[config.mk]
export PLATFORM = asap7
export DESIGN_NAME = imem_test_sequencer_flat
export DESIGN_NICKNAME = d
export VERILOG_FILES = /design/src/rtl/imem_test_sequencer_pkg.sv /design/src/rtl/imem_test_sequencer_if.sv /design/src/rtl/imem_test_sequencer_pc_pass_detect.sv /design/src/rtl/imem_test_sequencer.sv /design/src/flat_wrapper.sv
export SDC_FILE = /design/constraint.sdc
export NUM_CORES = 1
export LEC_CHECK = 0
export ABC_AREA = 1
export ABC_CLOCK_PERIOD_IN_PS = 650
export BUFFER_PORTS_ARGS = -buffer_cell BUFx2_ASAP7_75t_R
export CORE_UTILIZATION = 53
export CORNER = WC
export CTS_BUF_LIST = BUFx8_ASAP7_75t_R
export DETAILED_ROUTE_END_ITERATION = 10
export PLACE_DENSITY_LB_ADDON = 0.12
export SLEW_MARGIN = 20
export SYNTH_ARGS = -nofsm -noshare
export SYNTH_HDL_FRONTEND = slang
export SYNTH_HIERARCHICAL = 1
export SYNTH_MINIMUM_KEEP_SIZE = 0
export SYNTH_SLANG_ARGS = --single-unit
[constraint.sdc]
# times in ps, capacitances in fF
create_clock -name clk -period 650 [get_ports clk]
set_clock_uncertainty 5 [all_clocks]
set_input_delay 32.5 -clock clk [delete_from_list [all_inputs] [get_ports clk]]
set_output_delay 32.5 -clock clk [all_outputs]
set_load 2 [all_outputs]
[src/rtl/imem_test_sequencer_pkg.sv]
// Shared types and constants for the instruction-memory test sequencer.
// Package name is cpu_test_pkg so the detector and standalone monitors can share it.
package cpu_test_pkg;

    typedef enum logic [2:0] {
        IDLE,
        LOAD,
        DRAIN,
        RUN,
        PASS,
        TIMEOUT,
        ERR
    } seq_state_t;

    localparam logic [1:0] ST_BUSY    = 2'd0;
    localparam logic [1:0] ST_PASS    = 2'd1;
    localparam logic [1:0] ST_TIMEOUT = 2'd2;
    localparam logic [1:0] ST_ERR     = 2'd3;

    // prev_pc value that no real fetch PC is expected to follow
    localparam logic [31:0] PC_SENTINEL = 32'hFFFF_FFFF;

    function automatic logic is_terminal(input seq_state_t s);
        return (s == PASS) || (s == TIMEOUT) || (s == ERR);
    endfunction

    function automatic logic [1:0] status_of(input seq_state_t s);
        logic [1:0] st;
        case (s)
            PASS:    st = ST_PASS;
            TIMEOUT: st = ST_TIMEOUT;
            ERR:     st = ST_ERR;
            default: st = ST_BUSY;
        endcase
        return st;
    endfunction

endpackage

[src/rtl/imem_test_sequencer_if.sv]
// Loader stream plus instruction-memory write port of the test sequencer.
// master = sequencer side, slave = loader / memory side.
interface imem_test_sequencer_if #(
    parameter int ADDR_W = 10
);
    logic              load_valid;
    logic [31:0]       load_data;
    logic              load_ready;
    logic              imem_we;
    logic [ADDR_W-1:0] imem_waddr;
    logic [31:0]       imem_wdata;

    modport master (
        input  load_valid, load_data,
        output load_ready, imem_we, imem_waddr, imem_wdata
    );

    modport slave (
        output load_valid, load_data,
        input  load_ready, imem_we, imem_waddr, imem_wdata
    );
endinterface

[src/rtl/imem_test_sequencer_pc_pass_detect.sv]
// Detects the last_addr -> pass_addr fetch transition that signals a passing test.
// clear reloads the sentinel so the first cycle after clear can never match.
module pc_pass_detect
    import cpu_test_pkg::*;
(
    input  logic        clk,
    input  logic        rst_n,
    input  logic        clear,
    input  logic        enable,
    input  logic [31:0] cpu_pc,
    input  logic [31:0] pass_addr,
    input  logic [31:0] last_addr,
    output logic        hit
);
    logic [31:0] prev_pc_reg;

    always_ff @(posedge clk or negedge rst_n) begin
        if (!rst_n) begin
            prev_pc_reg <= PC_SENTINEL;
        end else if (clear) begin
            prev_pc_reg <= PC_SENTINEL;
        end else if (enable) begin
            prev_pc_reg <= cpu_pc;
        end
    end

    assign hit = (cpu_pc == pass_addr) && (prev_pc_reg == last_addr);

endmodule

[src/rtl/imem_test_sequencer.sv]
// Loads a program image into instruction memory, releases the core and watches for
// the pass signature or a timeout. Optional load checksum: define IMEM_LOAD_CHECKSUM_EN.
module imem_test_sequencer
    import cpu_test_pkg::*;
#(
    parameter int ADDR_W = 10,
    parameter int CNT_W  = 32
) (
    input  logic                  clk,
    input  logic                  rst_n,
    input  logic                  load_start,
    input  logic [ADDR_W:0]       load_len,
    imem_test_sequencer_if.master mem_bus,
    output logic                  cpu_hold,
    input  logic [31:0]           cpu_pc,
    input  logic [31:0]           pass_addr,
    input  logic [31:0]           last_addr,
    input  logic [CNT_W-1:0]      max_cycles,
`ifdef IMEM_LOAD_CHECKSUM_EN
    input  logic [31:0]           sum_expect,
    output logic [31:0]           load_sum,
`endif
    output logic [1:0]            status,
    output logic                  done,
    output logic [CNT_W-1:0]      cycle_cnt
);
    localparam logic [ADDR_W:0]  DEPTH   = {1'b1, {ADDR_W{1'b0}}};
    localparam logic [ADDR_W:0]  ONE_W   = {{ADDR_W{1'b0}}, 1'b1};
    localparam logic [CNT_W-1:0] ONE_CNT = {{(CNT_W-1){1'b0}}, 1'b1};

    seq_state_t        state_reg, state_next;
    logic [ADDR_W:0]   len_reg;
    logic [ADDR_W:0]   word_cnt_reg;
    logic [31:0]       pass_reg;
    logic [31:0]       last_reg;
    logic [CNT_W-1:0]  max_reg;
    logic [CNT_W-1:0]  cnt_reg;
    logic              we_reg;
    logic [ADDR_W-1:0] waddr_reg;
    logic [31:0]       wdata_reg;

    logic load_ready_int;
    logic start_ok;
    logic hs;
    logic last_word;
    logic run_entry;
    logic pass_hit;
    logic checksum_bad;

    assign load_ready_int = (state_reg == LOAD);
    assign start_ok       = load_start && ((state_reg == IDLE) || is_terminal(state_reg));
    assign hs             = mem_bus.load_valid && load_ready_int;
    assign last_word      = hs && ((word_cnt_reg + ONE_W) == len_reg);
    assign run_entry      = (state_next == RUN) && (state_reg != RUN);

`ifdef IMEM_LOAD_CHECKSUM_EN
    logic [31:0] sum_reg;
    logic [31:0] sum_exp_reg;

    // Sum only moves on accepted words, so it is naturally frozen once DRAIN is reached
    always_ff @(posedge clk or negedge rst_n) begin
        if (!rst_n) begin
            sum_reg     <= '0;
            sum_exp_reg <= '0;
        end else if (start_ok) begin
            sum_reg     <= '0;
            sum_exp_reg <= sum_expect;
        end else if (hs) begin
            sum_reg     <= sum_reg + mem_bus.load_data;
        end
    end

    assign checksum_bad = (sum_reg != sum_exp_reg);
    assign load_sum     = sum_reg;
`else
    assign checksum_bad = 1'b0;
`endif

    pc_pass_detect u_pass_detect (
        .clk       (clk),
        .rst_n     (rst_n),
        .clear     (run_entry),
        .enable    (state_reg == RUN),
        .cpu_pc    (cpu_pc),
        .pass_addr (pass_reg),
        .last_addr (last_reg),
        .hit       (pass_hit)
    );

    always_comb begin
        state_next = state_reg;
        case (state_reg)
            IDLE, PASS, TIMEOUT, ERR: begin
                if (load_start) begin
                    if (load_len > DEPTH) begin
                        state_next = ERR;
                    end else if (load_len == '0) begin
                        state_next = RUN;
                    end else begin
                        state_next = LOAD;
                    end
                end
            end
            LOAD: begin
                if (last_word) begin
                    state_next = DRAIN;
                end
            end
            DRAIN: begin
                state_next = checksum_bad ? ERR : RUN;
            end
            RUN: begin
                // Pass is checked first so it wins over a same-cycle timeout
                if ((state_reg == RUN) && pass_hit) begin
                    state_next = PASS;
                end else if ((max_reg != '0) && ((cnt_reg + ONE_CNT) == max_reg)) begin
                    state_next = TIMEOUT;
                end
            end
            default: state_next = IDLE;
        endcase
    end

    always_ff @(posedge clk or negedge rst_n) begin
        if (!rst_n) begin
            state_reg    <= IDLE;
            len_reg      <= '0;
            word_cnt_reg <= '0;
            pass_reg     <= '0;
            last_reg     <= '0;
            max_reg      <= '0;
            cnt_reg      <= '0;
            we_reg       <= 1'b0;
            waddr_reg    <= '0;
            wdata_reg    <= '0;
        end else begin
            state_reg <= state_next;
            we_reg    <= hs;
            if (start_ok) begin
                len_reg      <= load_len;
                pass_reg     <= pass_addr;
                last_reg     <= last_addr;
                max_reg      <= max_cycles;
                word_cnt_reg <= '0;
            end else if (hs) begin
                waddr_reg    <= word_cnt_reg[ADDR_W-1:0];
                wdata_reg    <= mem_bus.load_data;
                word_cnt_reg <= word_cnt_reg + ONE_W;
            end
            if (run_entry) begin
                cnt_reg <= '0;
            end else if ((state_reg == RUN) && (cnt_reg != '1)) begin
                cnt_reg <= cnt_reg + ONE_CNT;
            end
        end
    end

    assign mem_bus.load_ready = load_ready_int;
    assign mem_bus.imem_we    = we_reg;
    assign mem_bus.imem_waddr = waddr_reg;
    assign mem_bus.imem_wdata = wdata_reg;
    assign cpu_hold           = (state_reg != RUN);
    assign status             = status_of(state_reg);
    assign done               = is_terminal(state_reg);
    assign cycle_cnt          = cnt_reg;

endmodule

[src/flat_wrapper.sv]
// flat-port wrapper written by rule: the top's interface ports become plain ports
module imem_test_sequencer_flat import cpu_test_pkg::*;
#(
    parameter int ADDR_W = 10,
    parameter int CNT_W  = 32
)
  (clk, rst_n, load_start, load_len, cpu_hold, cpu_pc, pass_addr, last_addr, max_cycles, status, done, cycle_cnt, mem_bus_load_valid, mem_bus_load_data, mem_bus_load_ready, mem_bus_imem_we, mem_bus_imem_waddr, mem_bus_imem_wdata);
  imem_test_sequencer_if #(.ADDR_W(ADDR_W)) mem_bus_i ();
  input  logic clk;
  input  logic rst_n;
  input  logic load_start;
  input  logic [ADDR_W:0] load_len;
  output logic cpu_hold;
  input  logic [31:0] cpu_pc;
  input  logic [31:0] pass_addr;
  input  logic [31:0] last_addr;
  input  logic [CNT_W-1:0] max_cycles;
  output logic [1:0] status;
  output logic done;
  output logic [CNT_W-1:0] cycle_cnt;
  input wire logic [$bits(mem_bus_i.load_valid)-1:0] mem_bus_load_valid;
  input wire logic [$bits(mem_bus_i.load_data)-1:0] mem_bus_load_data;
  output wire logic [$bits(mem_bus_i.load_ready)-1:0] mem_bus_load_ready;
  output wire logic [$bits(mem_bus_i.imem_we)-1:0] mem_bus_imem_we;
  output wire logic [$bits(mem_bus_i.imem_waddr)-1:0] mem_bus_imem_waddr;
  output wire logic [$bits(mem_bus_i.imem_wdata)-1:0] mem_bus_imem_wdata;
  assign mem_bus_i.load_valid = mem_bus_load_valid;
  assign mem_bus_i.load_data = mem_bus_load_data;
  assign mem_bus_load_ready = mem_bus_i.load_ready;
  assign mem_bus_imem_we = mem_bus_i.imem_we;
  assign mem_bus_imem_waddr = mem_bus_i.imem_waddr;
  assign mem_bus_imem_wdata = mem_bus_i.imem_wdata;
  imem_test_sequencer #(.ADDR_W(ADDR_W), .CNT_W(CNT_W)) u_core (.clk(clk), .rst_n(rst_n), .load_start(load_start), .load_len(load_len), .mem_bus(mem_bus_i), .cpu_hold(cpu_hold), .cpu_pc(cpu_pc), .pass_addr(pass_addr), .last_addr(last_addr), .max_cycles(max_cycles), .status(status), .done(done), .cycle_cnt(cycle_cnt));
endmodule
After elaboration in Yosys (flattened, before gate mapping)
Cells that the tools add are included.
Storage, ports and cells
  input bits: 175
  bits in registers: 228
  output and inout port bits: 80
  logic and storage cells: 61
Operators by class
  magnitude comparators: 1
  equal/unequal tests: 13
  $add $sub $neg: 2
  multiplexer cells: 14
  reduce and logical (&&, ||, !) cells: 19
  bitwise logic cells: 1
Operator list (number)
  2-to-1 mux 32 bit: 4
  equality test 32 bit: 3
  adder 32 x 1 -> 32 bit (second input constant): 1
  inequality test 32 bit (second input constant): 1
  nonzero test 32 bit: 1
  2-to-1 mux 11 bit: 2
  2-to-1 mux 3 bit: 5
  case mux 3 bit (4 select lines): 1
  adder 11 x 1 -> 11 bit (second input constant): 1
  equality test 11 bit: 1
  > comparator 11 bit (second input constant): 1
  zero test 11 bit: 1
  equality test 3 x 2 -> 1 bit (second input constant): 3
  equality test 3 bit (second input constant): 3
  logical AND 1 bit: 8
  case mux 2 bit (3 select lines): 1
  nonzero test 2 bit: 3
  OR reduction 4 bit: 1
  equality test 3 x 1 -> 1 bit (second input constant): 1
  zero test 3 bit: 1
  logical OR 1 bit: 3
  inequality test 3 x 2 -> 1 bit (second input constant): 1
  2-to-1 mux 2 bit: 1
  AND reduction 2 bit: 1
  inverter 1 bit: 1

Longest topological paths before layout
Gate-level depths: netlist of run 1.
  depth in word-level cells: 9
  depth in mapped cells: 19
  gate-level depth less buffers: 17

Hierarchy
Netlist of run 1, hierarchy kept.
Modules (own cells, without submodules)
  imem_test_sequencer: times used 1, seq. area each 74.300 µm², cells an instance 1223, area an instance 165.643 µm²
  pc_pass_detect: times used 1, seq. area each 12.131 µm², cells an instance 266, area an instance 38.083 µm²

Worst setup path before layout of run 1
No wires, ideal clock.
  kind: register to register
  start point: reg u_core.word_cnt_reg[0]
  end point: reg u_core.u_pass_detect.prev_pc_reg[16]
  arrival time: 666.4 ps
  stages on the path, launching flop included: 18
  path slack: -60.1 ps
  library setup time: 38.7 ps
  required time: 606.3 ps
  buffers on the path: 3
  clock period less this slack: 710.1 ps
  cell sequence: DFFASRHQNx1 NOR2x2 AND2x4 NAND3x2 NOR2x1 NAND2x1 NOR2x1 NOR2x1 XOR2x1 AND2x2 AOI21x1 INVx3 AND2x2 BUFx3 BUFx6f BUFx6f AOI21x1 OAI21x1
Between the ends
  word-level cells in the longest chain between the ends: 8
  elaborated cells between the ends (all ways): 9
  those cells by class: add/sub (1); eq/ne (2); mux (3); reduce/logical (3)
Ends and longest elaborated chain
  start, declared: RTL line imem_test_sequencer.sv:33  | logic [ADDR_W:0] word_cnt_reg;
  start signal, assigned: RTL line imem_test_sequencer.sv:148  | word_cnt_reg <= word_cnt_reg + ONE_W;
  adder 11 x 1 -> 11 bit (*): RTL line imem_test_sequencer.sv:53  | assign last_word = hs && ((word_cnt_reg + ONE_W) == len_reg);
  equality test 11 bit (*): RTL line imem_test_sequencer.sv:53
  logical AND 1 bit (*): RTL line imem_test_sequencer.sv:53
  2-to-1 mux 3 bit (*): RTL line imem_test_sequencer.sv:105  | if (last_word) begin
  case mux 3 bit (4 select lines) (*): RTL line imem_test_sequencer.sv:92  | case (state_reg)
  equality test 3 x 2 -> 1 bit (*): RTL line imem_test_sequencer.sv:54  | assign run_entry = (state_next == RUN) && (state_reg != RUN);
  logical AND 1 bit (*): RTL line imem_test_sequencer.sv:54
  net u_core.run_entry: RTL line imem_test_sequencer.sv:46  | logic run_entry;
  2-to-1 mux 32 bit or nonzero test 2 bit (tied branches)
  end signal, assigned: RTL line imem_test_sequencer_pc_pass_detect.sv:23  | prev_pc_reg <= cpu_pc;
  end, declared: RTL line imem_test_sequencer_pc_pass_detect.sv:15  | logic [31:0] prev_pc_reg;
The timed path passes the listed nets; every way through them passes the cells marked *.
A chain may end at the register's enable or synchronous reset.

Final worst setup path of run 1
  start point: reg u_core.word_cnt_reg[1]
  end point: reg u_core.u_pass_detect.prev_pc_reg[13]
The elaborated chain is that of the path after synthesis.

==> reports/results.md, run 1 <==
| Result | Value |
|---|---|
| Status | completed |
| Utilization of the core after routing | 72.8% |
| Reg clk slew, reported paths | 23 ps |
| Synthesis Warnings | 34 |
| Cell area after placement | 233 um2 |
| Unrepaired setup endpoints after global routing | yes |
| Starting density of the core | 53.6% |
| Total overflow reported by the global router | 0 |
| Post-route ant nets | 0 |
| Worst Max-Slew Pin Slew | 205 ps |
| Register-to-register setup slack | 16 ps |
| Chip height | 21.6 um |
| Worst setup path startpoint | u_core/word_cnt_reg[1] |
| Req. time, crit path | 732 ps |
| Worst hold path class | input port to async pin |
| Synth-to-layout area growth | 35.8% |
| Most common library cell in the layout ignoring fill and taps | BUFx2_ASAP7_75t_R |
| Worst-case headroom to the max-slew limit | 35.8% |
| Number of unique standard cell types used by synthesis | 37 |
| Mapped Cells | 1489 |
| Area of the placeable core | 380 um2 |
| Clock tree from TritonCTS | built |
| Worst VDD drop | 0.00263 V |
| Floorplan die width | 21.6 um |
| Final Cycle Share | 97.5% |
| TritonCTS buffer count | 29 |
| Final setup violating endpoints | 0 |
| Clock latency of the later-clocked register in the worst-skew pair | 123 ps |
| Via/cell ratio | 6.38 |
| Final WS setup | 16.2 ps |
| Detailed router's first-iteration violation count | 335 |
| Number of cells on the worst reg-to-reg path | 16 |
| Power per cell area | 6960 nW/um2 |
| Chain of cells forming the critical path | NOR2x2, AND2x4, NAND3x2, NOR3x2, XOR2x2, INVx1, NAND2x1, AOI21x1, NAND2x1, OAI21x1, NAND2x2, AND2x6, BUFx3, AOI21x1, BUFx2, OAI21x1 |
| Antenna cells | 0 |
| Crit Path Class | flip-flop to flip-flop |
| Global-route wire length before repair | 7710 um |
| Final max-slew violation count | 0 |
| Detailed-route via count | 16700 |
| M2 Usage GRT | 27.9% |
| Detailed-routing iteration count for the pre-antenna-repair pass | 4 |
| Post-route design area | 277 um2 |
| Startpoint of the lowest-slack register-to-register path | u_core/word_cnt_reg[1] |
| Global-route M4 utilization | 3.22% |
| Most used routing layer in global routing | M2 |
| Row Count | 72 |
| Floorplan die area | 467 um2 |
| Number of violations of the max-capacitance limit | 0 |
| Top Ports | 255 |
| Global Route M3 Usage | 27.8% |
| Routed wire length per instance | 1.98 um |
| Standby leakage power | 2780 nW |
| Startpoint kind of the worst setup timing path | flip-flop |
| Filler cell count | 1859 |
| DR DRC count | 0 |
| Ratio of cells with drive above 1 in the final layout | 39.3% |
| Mapped Area | 204 um2 |
| Critical Path Slowest Stage Cell | DFFASRHQNx1_ASAP7_75t_R |
| Highest fanout seen on the critical path | 5 |
| Crit path largest cell delay | 98 ps |
| Critical Path Sink Type | flip-flop |
| Post-layout nets | 2618 |
| Drt total wl | 5170 um |
| Maximum number of pins on one net before global-route repair | 71 |
| Reg2Reg Capture Point | u_core/u_pass_detect/prev_pc_reg[13] |
| Clk root buf | BUFx8_ASAP7_75t_R |
| Part of the Yosys area used for sequential elements | 42.4% |
| Flip-flop and latch count after synthesis | 228 |
| Last weighted congestion value of the routability-driven placer | 0.563 |
| Number of sinks on the clock net | 228 |
| Number of global-route vias before repair | 15800 |
| Placed wire-length estimate after detailed placement | 3310 um |
| Total design power | 0.00192 W |
| Number of buffers added on ports | 254 |
| Worst-case setup slack after placement | -0.134 ps |
| Summed negative setup slack over all endpoints | 0 ps |
| Critical path data arrival time | 716 ps |
| Shortest clock period the worst path allows after layout | 634 ps |
| Syn avg cell area | 0.137 um2 |
| Maximum achievable frequency | 1580 MHz |
| H-tree depth | 1 |
| GRT Total Usage | 12.7% |
| Highest-count cells in the layout ignoring fill and taps | 752 x BUFx2_ASAP7_75t_R, 243 x INVx1_ASAP7_75t_R, 228 x DFFASRHQNx1_ASAP7_75t_R, 228 x TIEHIx1_ASAP7_75t_R, 205 x NOR2x1_ASAP7_75t_R |
| Clock buffer depth | 3 |
| Final-report hold violation count | 0 |
| Worst setup endpoint | u_core/u_pass_detect/prev_pc_reg[13] |
==> cell families (layout without fill, tap and decap cells) <==
kind of cell	Yosys count	in the layout	share of synthesized area, %
AO/OA/AOI/OAI	367	367	18.1
flip-flops	228	228	42.4
buffers and inverters	316	1063	8.64
other	2	228	0.0429
AND/OR/NAND/NOR	464	466	21.7
XOR/XNOR	112	112	9.07
==> area by class of cell <==
class | instances | area [um2] | area share, %
Tie cell | 228 | 9.97 | 3.60
Multi-Input combinational cell | 945 | 100 | 36.2
Tap cell | 144 | 4.20 | 1.52
Timing Repair Buffer | 776 | 58.7 | 21.2
Sequential cell | 228 | 86.4 | 31.2
Inverter | 235 | 10.4 | 3.75
Clock inverter | 17 | 0.802 | 0.290
Clock buffer | 35 | 6.12 | 2.21
==> how the worst min path moves through the flow <==
stage	from	endpoint	slack, ps	depth (start not counted)
CTS	cpu_pc[30]	u_core/u_pass_detect/prev_pc_reg[30]	-41	4
global route	rst_n	u_core/pass_reg[9]	-0.5	4
finish	rst_n	u_core/pass_reg[12]	3	4
floorplan	rst_n	u_core/u_pass_detect/prev_pc_reg[0]	-15	0
global placement	rst_n	u_core/last_reg[27]	58	1
detailed placement	rst_n	u_core/mem_bus.imem_waddr[2]	59	1
==> routing by layer <==
metal | routed length [um] | part of all wire [%]
M6 | 0 | 0
M5 | 203 | 3.9
M3 | 2750 | 53
M2 | 1700 | 33
M4 | 521 | 10
M7 | 4 | 0.077
==> stage by stage <==
stage,std cells,hold WS (ps)
floorplan,1715,-15.3
global placement,2068,57.8
detailed placement,2070,59.0
CTS,2548,-40.6
global route,2608,-0.454
finish,2608,3.35
==> report_power, final <==
group	internal [W]	total, W	switching [W]
clock	0.000146	0.000264	0.000119
sequential	0.000486	0.000593	0.000107
combinational	0.000523	0.00107	0.000541
total	0.00116	0.00192	0.000767
==> worst max-delay path: cells and delay by family (launching register included) <==
kind,cells,cell delay (ps)
buf+inv,3,82
compound gates,4,71
xor+xnor,1,63
flops,1,98
simple gates,8,275
==> what timing repair did <==
action | in CTS | in global routing
hold endpoints to repair | 239 | 32
setup endpoints to repair | 13 | 136
setup buffers | 0 | 9
pin swaps | 1 | 6
gates cloned | 0 | 2
hold buffers | 426 | 47
==> cells in the mapped netlist <==
| master | instances | area, um2 |
|---|---|---|
| AND2x2_ASAP7_75t_R | 10 | 0.875 |
| AND2x4_ASAP7_75t_R | 3 | 0.437 |
| AND3x1_ASAP7_75t_R | 46 | 4.02 |
| AND4x1_ASAP7_75t_R | 5 | 0.510 |
| AO21x1_ASAP7_75t_R | 193 | 16.9 |
| AO31x2_ASAP7_75t_R | 1 | 0.233 |
| AO32x1_ASAP7_75t_R | 10 | 1.17 |
| AOI21x1_ASAP7_75t_R | 87 | 10.1 |
| AOI22x1_ASAP7_75t_R | 1 | 0.146 |
| BUFx12f_ASAP7_75t_R | 4 | 1.05 |
| BUFx2_ASAP7_75t_R | 60 | 4.37 |
| BUFx3_ASAP7_75t_R | 11 | 0.962 |
| BUFx4f_ASAP7_75t_R | 1 | 0.117 |
| BUFx6f_ASAP7_75t_R | 5 | 0.729 |
| DFFASRHQNx1_ASAP7_75t_R | 228 | 86.4 |
| INVx1_ASAP7_75t_R | 230 | 10.1 |
| INVx2_ASAP7_75t_R | 4 | 0.233 |
| INVx3_ASAP7_75t_R | 1 | 0.0729 |
| NAND2x1_ASAP7_75t_R | 137 | 12.0 |
| NAND2x2_ASAP7_75t_R | 11 | 1.60 |
| NAND3x1_ASAP7_75t_R | 17 | 2.73 |
| NAND3x2_ASAP7_75t_R | 1 | 0.292 |
| NOR2x1_ASAP7_75t_R | 207 | 18.1 |
| NOR2x2_ASAP7_75t_R | 7 | 1.02 |
| NOR3x1_ASAP7_75t_R | 9 | 1.44 |
| NOR3x2_ASAP7_75t_R | 1 | 0.292 |
| OA21x2_ASAP7_75t_R | 31 | 3.16 |
| OAI21x1_ASAP7_75t_R | 43 | 5.02 |
| OAI22x1_ASAP7_75t_R | 1 | 0.146 |
| OR2x2_ASAP7_75t_R | 1 | 0.0875 |
| OR3x1_ASAP7_75t_R | 6 | 0.525 |
| OR4x1_ASAP7_75t_R | 3 | 0.306 |
| TIEHIx1_ASAP7_75t_R | 2 | 0.0875 |
| XNOR2x1_ASAP7_75t_R | 33 | 5.77 |
| XNOR2x2_ASAP7_75t_R | 8 | 1.28 |
| XOR2x1_ASAP7_75t_R | 2 | 0.350 |
| XOR2x2_ASAP7_75t_R | 69 | 11.1 |
Power figures use the tool's default switching activity.
==> run 2, diff against run 1 <==
--- a/config.mk
+++ b/config.mk
@@ -13,6 +13,7 @@
 export CTS_BUF_LIST = BUFx8_ASAP7_75t_R
 export DETAILED_ROUTE_END_ITERATION = 10
 export PLACE_DENSITY_LB_ADDON = 0.12
+export RECOVER_POWER = 25
 export SLEW_MARGIN = 20
 export SYNTH_ARGS = -nofsm -noshare
 export SYNTH_HDL_FRONTEND = slang
==> run 2 against run 1 <==
Compared with the run above:
- sequential share of layout area about the same
- worst hold slack gained 4.3 ps
- non-clock buffer count stayed put
- the run now ends with max-slew violations unresolved
- cell area decreased by 0.13%
- global-route usage unchanged
==> reports/results.md, run 2 (same netlist as run 1, synthesis figures left out) <==
| Result | Value | Delta |
|---|---|---|
| Worst setup endpoint | u_core/u_pass_detect/prev_pc_reg[13] |  |
| Summed negative setup slack over all endpoints | 0 ps | unchanged |
| Top Ports | 255 | unchanged |
| Chip height | 21.6 um | unchanged |
| Register share of total power | 30.9% | about the same |
| Detailed-route via count | 16600 | -0.23% |
| Routed wire length per instance | 1.98 um | about the same |
| Detailed-routing iteration count for the pre-antenna-repair pass | 4 | unchanged |
| Req. time, crit path | 732 ps | about the same |
| Total overflow reported by the global router | 0 | unchanged |
| Clock tree from TritonCTS | built |  |
| Drt total wl | 5170 um | about the same |
| Combinational cell fraction of total power | 55.4% | about the same |
| Ratio of cells with drive above 1 in the final layout | 39.3% | unchanged |
| Maximum achievable frequency | 1580 MHz | about the same |
| Number of buffers added on ports | 254 | unchanged |
| Final Cycle Share | 97.5% | about the same |
| DR DRC count | 0 | unchanged |
| Worst Max-Slew Pin Slew | 468 ps | +263 ps |
| Global-route wire length before repair | 7710 um | unchanged |
| Switching fraction of total power | 39.8% | about the same |
| Area of the placeable core | 380 um2 | unchanged |
| Most common library cell in the layout ignoring fill and taps | BUFx2_ASAP7_75t_R |  |
| Unrepaired setup endpoints after global routing | yes |  |
| Power per cell area | 6960 nW/um2 | +0.12% |
| Number of cells on the worst reg-to-reg path | 16 | unchanged |
| Maximum number of pins on one net before global-route repair | 71 | unchanged |
| Origin of the worst min-delay path | mem_bus_load_data[6] |  |
| Number of sinks on the clock net | 228 | unchanged |
| Highest-count cells in the layout ignoring fill and taps | 757 x BUFx2_ASAP7_75t_R, 243 x INVx1_ASAP7_75t_R, 228 x DFFASRHQNx1_ASAP7_75t_R, 228 x TIEHIx1_ASAP7_75t_R, 205 x NOR2x1_ASAP7_75t_R |  |
| Detailed router's first-iteration violation count | 341 | +1.8% |
| Filler cell count | 1864 | +0.27% |
| Clock buffer depth | 3 | unchanged |
| Number of global-route vias before repair | 15800 | unchanged |
| Power share of the clock group | 13.7% | about the same |
| Starting density of the core | 53.6% | unchanged |
| Via/cell ratio | 6.37 | -0.23% |
| Chain of cells forming the critical path | NOR2x2, AND2x4, NAND3x2, NOR3x2, XOR2x2, INVx1, NAND2x1, AOI21x1, NAND2x1, OAI21x1, NAND2x2, AND2x6, BUFx3, AOI21x1, BUFx2, OAI21x1 |  |
| Post-layout nets | 2618 | unchanged |
| Startpoint kind of the worst setup timing path | flip-flop |  |
| Crit path largest cell delay | 98 ps | about the same |
| Floorplan die area | 467 um2 | unchanged |
| Shortest clock period the worst path allows after layout | 634 ps | -0.182 ps |
| Final-report hold violation count | 0 | unchanged |
| Worst-case headroom to the max-slew limit | -46.3% | -82 points |
| Worst hold path class | input port to flip-flop |  |
| Row Count | 72 | unchanged |
| Floorplan die width | 21.6 um | unchanged |
| Critical Path Sink Type | flip-flop |  |
| Post-route ant nets | 0 | unchanged |
| Synth-to-layout area growth | 35.7% |  |
| Placed wire-length estimate after detailed placement | 3310 um | unchanged |
| Crit Path Class | flip-flop to flip-flop |  |
| Utilization of the core after routing | 72.7% | -0.096 points |
| Int Pwr | 0.00115 W | about the same |
| Register-to-register setup slack | 16 ps | about the same |
| Worst VDD drop | 0.00263 V | about the same |
| Clock latency of the later-clocked register in the worst-skew pair | 123 ps | about the same |
| Final max-slew violation count | 232 | +232 |
| Reg clk slew, reported paths | 22 ps | about the same |
| Power dissipated by switching net loads | 0.000767 W | about the same |
| Critical path data arrival time | 716 ps | about the same |
| Final setup violating endpoints | 0 | unchanged |
| Last weighted congestion value of the routability-driven placer | 0.563 | unchanged |
| GRT Total Usage | 12.7% | unchanged |
| Status | finished with violations |  |
| Startpoint of the lowest-slack register-to-register path | u_core/word_cnt_reg[1] |  |
| Worst setup path startpoint | u_core/word_cnt_reg[1] |  |
| Standby leakage power | 2770 nW | -0.32% |
| Highest fanout seen on the critical path | 5 | unchanged |
| TritonCTS buffer count | 29 | unchanged |
| Critical Path Slowest Stage Cell | DFFASRHQNx1_ASAP7_75t_R |  |
| H-tree depth | 1 | unchanged |
| Clk root buf | BUFx8_ASAP7_75t_R |  |
| Number of violations of the max-capacitance limit | 0 | unchanged |
| Reg2Reg Capture Point | u_core/u_pass_detect/prev_pc_reg[13] |  |
| Antenna cells | 0 | unchanged |
| Violations in the final reports | max-slew violations |  |
run 2: changes by cell type in the layout (fill, tap and decap cells not counted):
cell                delta
BUFx8_ASAP7_75t_R      -2
BUFx2_ASAP7_75t_R      +5
BUFx5_ASAP7_75t_R      -2
BUFx6f_ASAP7_75t_R     -1
run 2: layout make-up:
class / instances / area (um2) / area share, %
Multi-Input combinational cell: 945 / 100 / 36.2
Clock inverter: 17 / 0.802 / 0.290
Tap cell: 144 / 4.20 / 1.52
Clock buffer: 35 / 6.12 / 2.22
Timing Repair Buffer: 776 / 58.3 / 21.1
Tie cell: 228 / 9.97 / 3.61
Sequential cell: 228 / 86.4 / 31.3
Inverter: 235 / 10.4 / 3.76
run 2: worst max-delay path: cells and delay by family, from the launching register on:
family          cells  cell delay [ps]
compound gates      4               70
xor+xnor            1               63
buf+inv             3               82
flops               1               98
simple gates        8              275
run 2: metal layers:
metal	GRT usage, %	routed length (um)	part of all wire [%]	vias to the layer above
M4	3.22	522	10	206
M3	27.8	2750	53	1175
M2	27.9	1690	33	8943
M6	0	0	0	2
M1	-	-	-	6283
M5	3.08	203	3.9	4
M7	0.0975	4	0.077	-
run 2: power by group through the flow:
stage               sequential, W  combinational (W)  clock, W
floorplan                0.000579           0.000804         0
global placement         0.000594           0.000868         0
detailed placement       0.000594           0.000879         0
CTS                      0.000590            0.00101  0.000265
global route             0.000601            0.00111  0.000276
finish                   0.000594            0.00107  0.000264
run 2: worst min path at each step:
stage | cells after the start | to | slack (ps)
2_1_floorplan | 0 | u_core/u_pass_detect/prev_pc_reg[0] | -15
3_3_place_gp | 1 | u_core/last_reg[27] | 58
3_5_place_dp | 1 | u_core/mem_bus.imem_waddr[2] | 59
4_1_cts | 4 | u_core/u_pass_detect/prev_pc_reg[30] | -41
5_1_grt | 5 | u_core/mem_bus.imem_wdata[17] | 0.2
6_report | 5 | u_core/mem_bus.imem_wdata[6] | 8
run 2: per-stage QoR:
step	std cells	total power (W)	area (um2)	hold WS [ps]	setup slack [ps]
final	2608	0.00192	276	7.69	16.4
after global routing	2608	0.00199	276	0.179	-2.46
after CTS	2548	0.00186	271	-40.6	0.792
after detailed placement	2070	0.00147	233	59.0	-0.134
after global placement	2068	0.00146	232	57.8	10.6
after floorplan	1715	0.00138	214	-15.3	-38.4
run 2: repair_timing:
item                                    in CTS  in global routing
endpoints found under the hold margin      239                 32
pin swaps                                    1                  6
setup buffers                                0                  9
cloned                                       0                  2
hold buffers                               426                 47
endpoints found under the setup margin      13                136
==> run 3, diff against run 2 <==
--- a/config.mk
+++ b/config.mk
@@ -17,6 +17,4 @@
 export SLEW_MARGIN = 20
 export SYNTH_ARGS = -nofsm -noshare
 export SYNTH_HDL_FRONTEND = slang
-export SYNTH_HIERARCHICAL = 1
-export SYNTH_MINIMUM_KEEP_SIZE = 0
 export SYNTH_SLANG_ARGS = --single-unit
==> run 3 against run 2 <==
Compared with the run above:
- the run ends with max-slew violations, negative setup slack unresolved
- register-to-register slack lost 57 ps
- largest cell class unchanged
- routed wire length shrank 1.2%
- cell count grew 0.65%
- synthesized cell count shrank 8.5%
- non-clock buffer count grew 143
- first-iteration DRC count shrank 6.7%
- synthesized area shrank 4.5%
- count of clock-buffer cells in the layout grew 6
- die area shrank 4.0%
- largest power group unchanged
- sequential cell count is the same
- setup slack lost 57 ps
==> reports/results.md, run 3 <==
| Result | Value | Delta |
|---|---|---|
| Floorplan die area | 448 um2 | -4.0% |
| Antenna cells | 0 | unchanged |
| Starting density of the core | 53.9% | +0.26 points |
| Power dissipated by switching net loads | 0.000672 W | -12% |
| Worst Max-Slew Pin Slew | 631 ps | +163 ps |
| Most common library cell in the layout ignoring fill and taps | BUFx2_ASAP7_75t_R |  |
| Power per cell area | 6500 nW/um2 | -6.7% |
| Number of buffers added on ports | 254 | unchanged |
| Top Ports | 255 | unchanged |
| Crit Path Class | flip-flop to flip-flop |  |
| Top flip-flop cell by instance count after synthesis | DFFASRHQNx1_ASAP7_75t_R |  |
| Summed negative setup slack over all endpoints | -2183 ps | -2183 ps |
| Via/cell ratio | 6.33 | -0.64% |
| Detailed router's first-iteration violation count | 318 | -6.7% |
| Highest fanout seen on the critical path | 7 | +2 |
| DR DRC count | 0 | unchanged |
| Worst-case setup slack after placement | -38.3 ps | -38.2 ps |
| Final Cycle Share | 106% | +8.8 points |
| Register share of total power | 32.2% | +1.3 points |
| Clock buffer depth | 3 | unchanged |
| Status | finished with violations |  |
| Post-route design area | 279 um2 | +1.0% |
| Int Pwr | 0.00114 W | -1.3% |
| Post-layout nets | 2638 | +0.76% |
| Portion of synthesized cell area occupied by the leading cell type | 44.4% | +2.0 points |
| Most frequent cell after synthesis | DFFASRHQNx1_ASAP7_75t_R |  |
| Mapped Area | 195 um2 | -4.5% |
| Adder-cell area share of the yosys netlist | 0% | unchanged |
| Drt total wl | 5110 um | -1.2% |
| Final setup violating endpoints | 64 | +64 |
| Area of the placeable core | 361 um2 | -4.9% |
| Number of violations of the max-capacitance limit | 0 | unchanged |
| Routed wire length per instance | 1.95 um | -1.9% |
| Mapped Cells | 1363 | -8.5% |
| TritonCTS buffer count | 29 | unchanged |
| Post-route ant nets | 0 | unchanged |
| Detailed-routing iteration count for the pre-antenna-repair pass | 4 | unchanged |
| GRT Total Usage | 13.4% | +0.65 points |
| Standby leakage power | 2960 nW | +6.9% |
| Part of the Yosys area used for sequential elements | 44.4% | +2.0 points |
| Clock latency of the later-clocked register in the worst-skew pair | 124 ps | about the same |
| Last weighted congestion value of the routability-driven placer | 0.579 | +2.9% |
| Cell area after placement | 232 um2 | -0.38% |
| Violations in the final reports | max-slew violations, negative setup slack |  |
| Startpoint kind of the worst setup timing path | flip-flop |  |
| Switching fraction of total power | 37.0% | -2.8 points |
| Unrepaired setup endpoints after global routing | yes |  |
| Final max-slew violation count | 169 | -27% |
| Floorplan die width | 21.2 um | -2.0% |
| Synth-to-layout area growth | 43.4% |  |
| Number of global-route vias before repair | 15600 | -1.4% |
| Most common library cells after synthesis | 228 x DFFASRHQNx1_ASAP7_75t_R, 215 x NOR2x1_ASAP7_75t_R, 171 x INVx1_ASAP7_75t_R, 157 x AO21x1_ASAP7_75t_R, 117 x NAND2x1_ASAP7_75t_R |  |
| Worst hold path class | input port to flip-flop |  |
| Worst hold slack | 7.86 ps | +0.178 ps |
| Power share of the clock group | 16.0% | +2.3 points |
| Worst-case headroom to the max-slew limit | -97.3% | -51 points |
| Critical path data arrival time | 770 ps | +54 ps |
| Dominant cell type by area after synthesis | DFFASRHQNx1_ASAP7_75t_R |  |
| Worst VDD drop | 0.00351 V | +34% |
| Shortest clock period the worst path allows after layout | 691 ps | +57.2 ps |
| Global-route wire length before repair | 7900 um | +2.4% |
| Maximum achievable frequency | 1450 MHz | -8.3% |
| Number of unique standard cell types used by synthesis | 36 | -2.7% |
| Placed wire-length estimate after detailed placement | 3210 um | -2.9% |
| Highest-count cells in the layout ignoring fill and taps | 872 x BUFx2_ASAP7_75t_R, 228 x DFFASRHQNx1_ASAP7_75t_R, 228 x TIEHIx1_ASAP7_75t_R |  |
| Chip height | 21.2 um | -2.0% |
| Total overflow reported by the global router | 0 | unchanged |
| Combinational cell fraction of total power | 51.8% | -3.6 points |
| Clock tree from TritonCTS | built |  |
| Syn avg cell area | 0.143 um2 | +4.4% |
| Synthesis Warnings | 1 | -97% |
| Req. time, crit path | 729 ps | -4 ps |
| Final WS setup | -40.8 ps | -57.2 ps |
| H-tree depth | 1 | unchanged |
| Detailed-route via count | 16600 | +0.0060% |
| Total design power | 0.00181 W | -5.7% |
| Largest family of logic cells by synthesized area | simple AND/OR/NAND/NOR gates |  |
| Number of sinks on the clock net | 228 | unchanged |
| Maximum number of pins on one net before global-route repair | 88 | +24% |
| Flip-flop and latch count after synthesis | 228 | unchanged |
| Compound-Gate Fraction of Synth Area | 16.5% | -1.6 points |
| Parity-gate share of the synthesized area counting xor and xnor cells | 7.60% | -1.5 points |
| Share of synthesized cell area in and, or, nand and nor gates | 23.7% | +2.0 points |
| Reg clk slew, reported paths | 22 ps | about the same |
| Critical Path Sink Type | flip-flop |  |
| Clk root buf | BUFx8_ASAP7_75t_R |  |
| Proportion of register bits with asynchronous set or reset after synthesis | 100% | unchanged |
| Final-report hold violation count | 0 | unchanged |
| Dominant cells by area after synthesis | DFFASRHQNx1_ASAP7_75t_R 44%, NOR2x1_ASAP7_75t_R 9.7%, AO21x1_ASAP7_75t_R 7.1% |  |
| Ratio of cells with drive above 1 in the final layout | 45.0% | +5.7 points |
| Row Count | 70 | -2.8% |
run 3: cell types whose count changed after synthesis, sizes merged, moves of 6 or more:
cell and change:
INV -59, AOI21 -53, AO21 -36, AOI22 +32, OA21 -24, NAND2 -23, OAI21 +22, XOR2 -17
AND3 +10, NOR2 +10, OR2 +8, AND5 +6
run 3: through the flow:
stage / std cells / util, %
2_1_floorplan: 1590 / -
3_3_place_gp: 2056 / 64.2
3_5_place_dp: 2056 / 64.2
4_1_cts: 2558 / 75.9
5_1_grt: 2625 / 77.3
6_report: 2625 / 77.3
run 3: path summary, 6_finish.rpt:
kind / from / to / slack, ps / cells after the start
worst max-delay path: u_core.cycle_cnt[5] / u_core.cycle_cnt[31] / -41 / 18
worst min-delay path: mem_bus_load_data[13] / u_core.mem_bus.imem_wdata[13] / 8 / 5
worst max register to register: u_core.cycle_cnt[5] / u_core.cycle_cnt[31] / -41 / 18
worst min register to register: u_core.cycle_cnt[29] / u_core.cycle_cnt[29] / 78 / 1
max in group asynchronous: rst_n / u_core.u_pass_detect.prev_pc_reg[0] / 240 / 5
min in group asynchronous: rst_n / u_core.last_reg[24] / 46 / 5
run 3: critical path: stages, from the launching register on:
cell and delay [ps]:
DFFASRHQNx1_ASAP7_75t_R 109, BUFx3_ASAP7_75t_R 45, NOR2x2_ASAP7_75t_R 22, NAND2x2_ASAP7_75t_R 19
NOR2x2_ASAP7_75t_R 30, NAND2x2_ASAP7_75t_R 31, XOR2x2_ASAP7_75t_R 58, XNOR2x2_ASAP7_75t_R 55
NOR2x1_ASAP7_75t_R 18, NAND2x1_ASAP7_75t_R 17, NOR2x1_ASAP7_75t_R 26, NAND3x1_ASAP7_75t_R 22
OAI21x1_ASAP7_75t_R 29, NAND2x2_ASAP7_75t_R 22, NAND2x1_ASAP7_75t_R 21, AOI21x1_ASAP7_75t_R 27
BUFx6f_ASAP7_75t_R 46, BUFx12f_ASAP7_75t_R 32, OAI21x1_ASAP7_75t_R 18
run 3: layout make-up:
class | count | area (um2)
Clock buffer | 41 | 7.17
Clock inverter | 12 | 0.656
Fill cell | 1645 | 82.1
Inverter | 176 | 7.84
Multi-Input combinational cell | 881 | 93.7
Sequential cell | 228 | 86.4
Tap cell | 140 | 4.08
Tie cell | 228 | 9.97
Timing Repair Buffer | 919 | 69.4
run 3: logic make-up after synthesis:
logic type,after synthesis
AND/OR/NAND/NOR,483
AO/OA/AOI/OAI,306
buffers and inverters,253
flip-flops,228
XOR/XNOR,92
other,1
run 3: metal layers:
metal / global-route usage (%) / wire length, um / up-vias
M5: 2.95 / 171 / 0
M3: 29.2 / 2660 / 1185
M1: - / - / 6307
M4: 3.20 / 577 / 172
M6: 0 / 0 / 0
M2: 29.9 / 1700 / 8950
M7: 0 / 0 / -
run 3: repair_timing:
action / 4_1_cts / 5_1_grt
pin swaps: 22 / 1
hold buffers: 427 / 61
setup buffers: 17 / 4
setup endpoints to repair: 64 / 158
gates cloned: 5 / 0
endpoints found under the hold margin: 254 / 32
run 3: power by group through the flow:
stage | Clock [W] | Sequential (W) | Combinational [W]
2_1_floorplan | 0 | 0.000574 | 0.000637
3_3_place_gp | 0 | 0.000583 | 0.000738
3_5_place_dp | 0 | 0.000584 | 0.000745
4_1_cts | 0.000290 | 0.000579 | 0.000912
5_1_grt | 0.000303 | 0.000590 | 0.000979
6_report | 0.000291 | 0.000583 | 0.000940
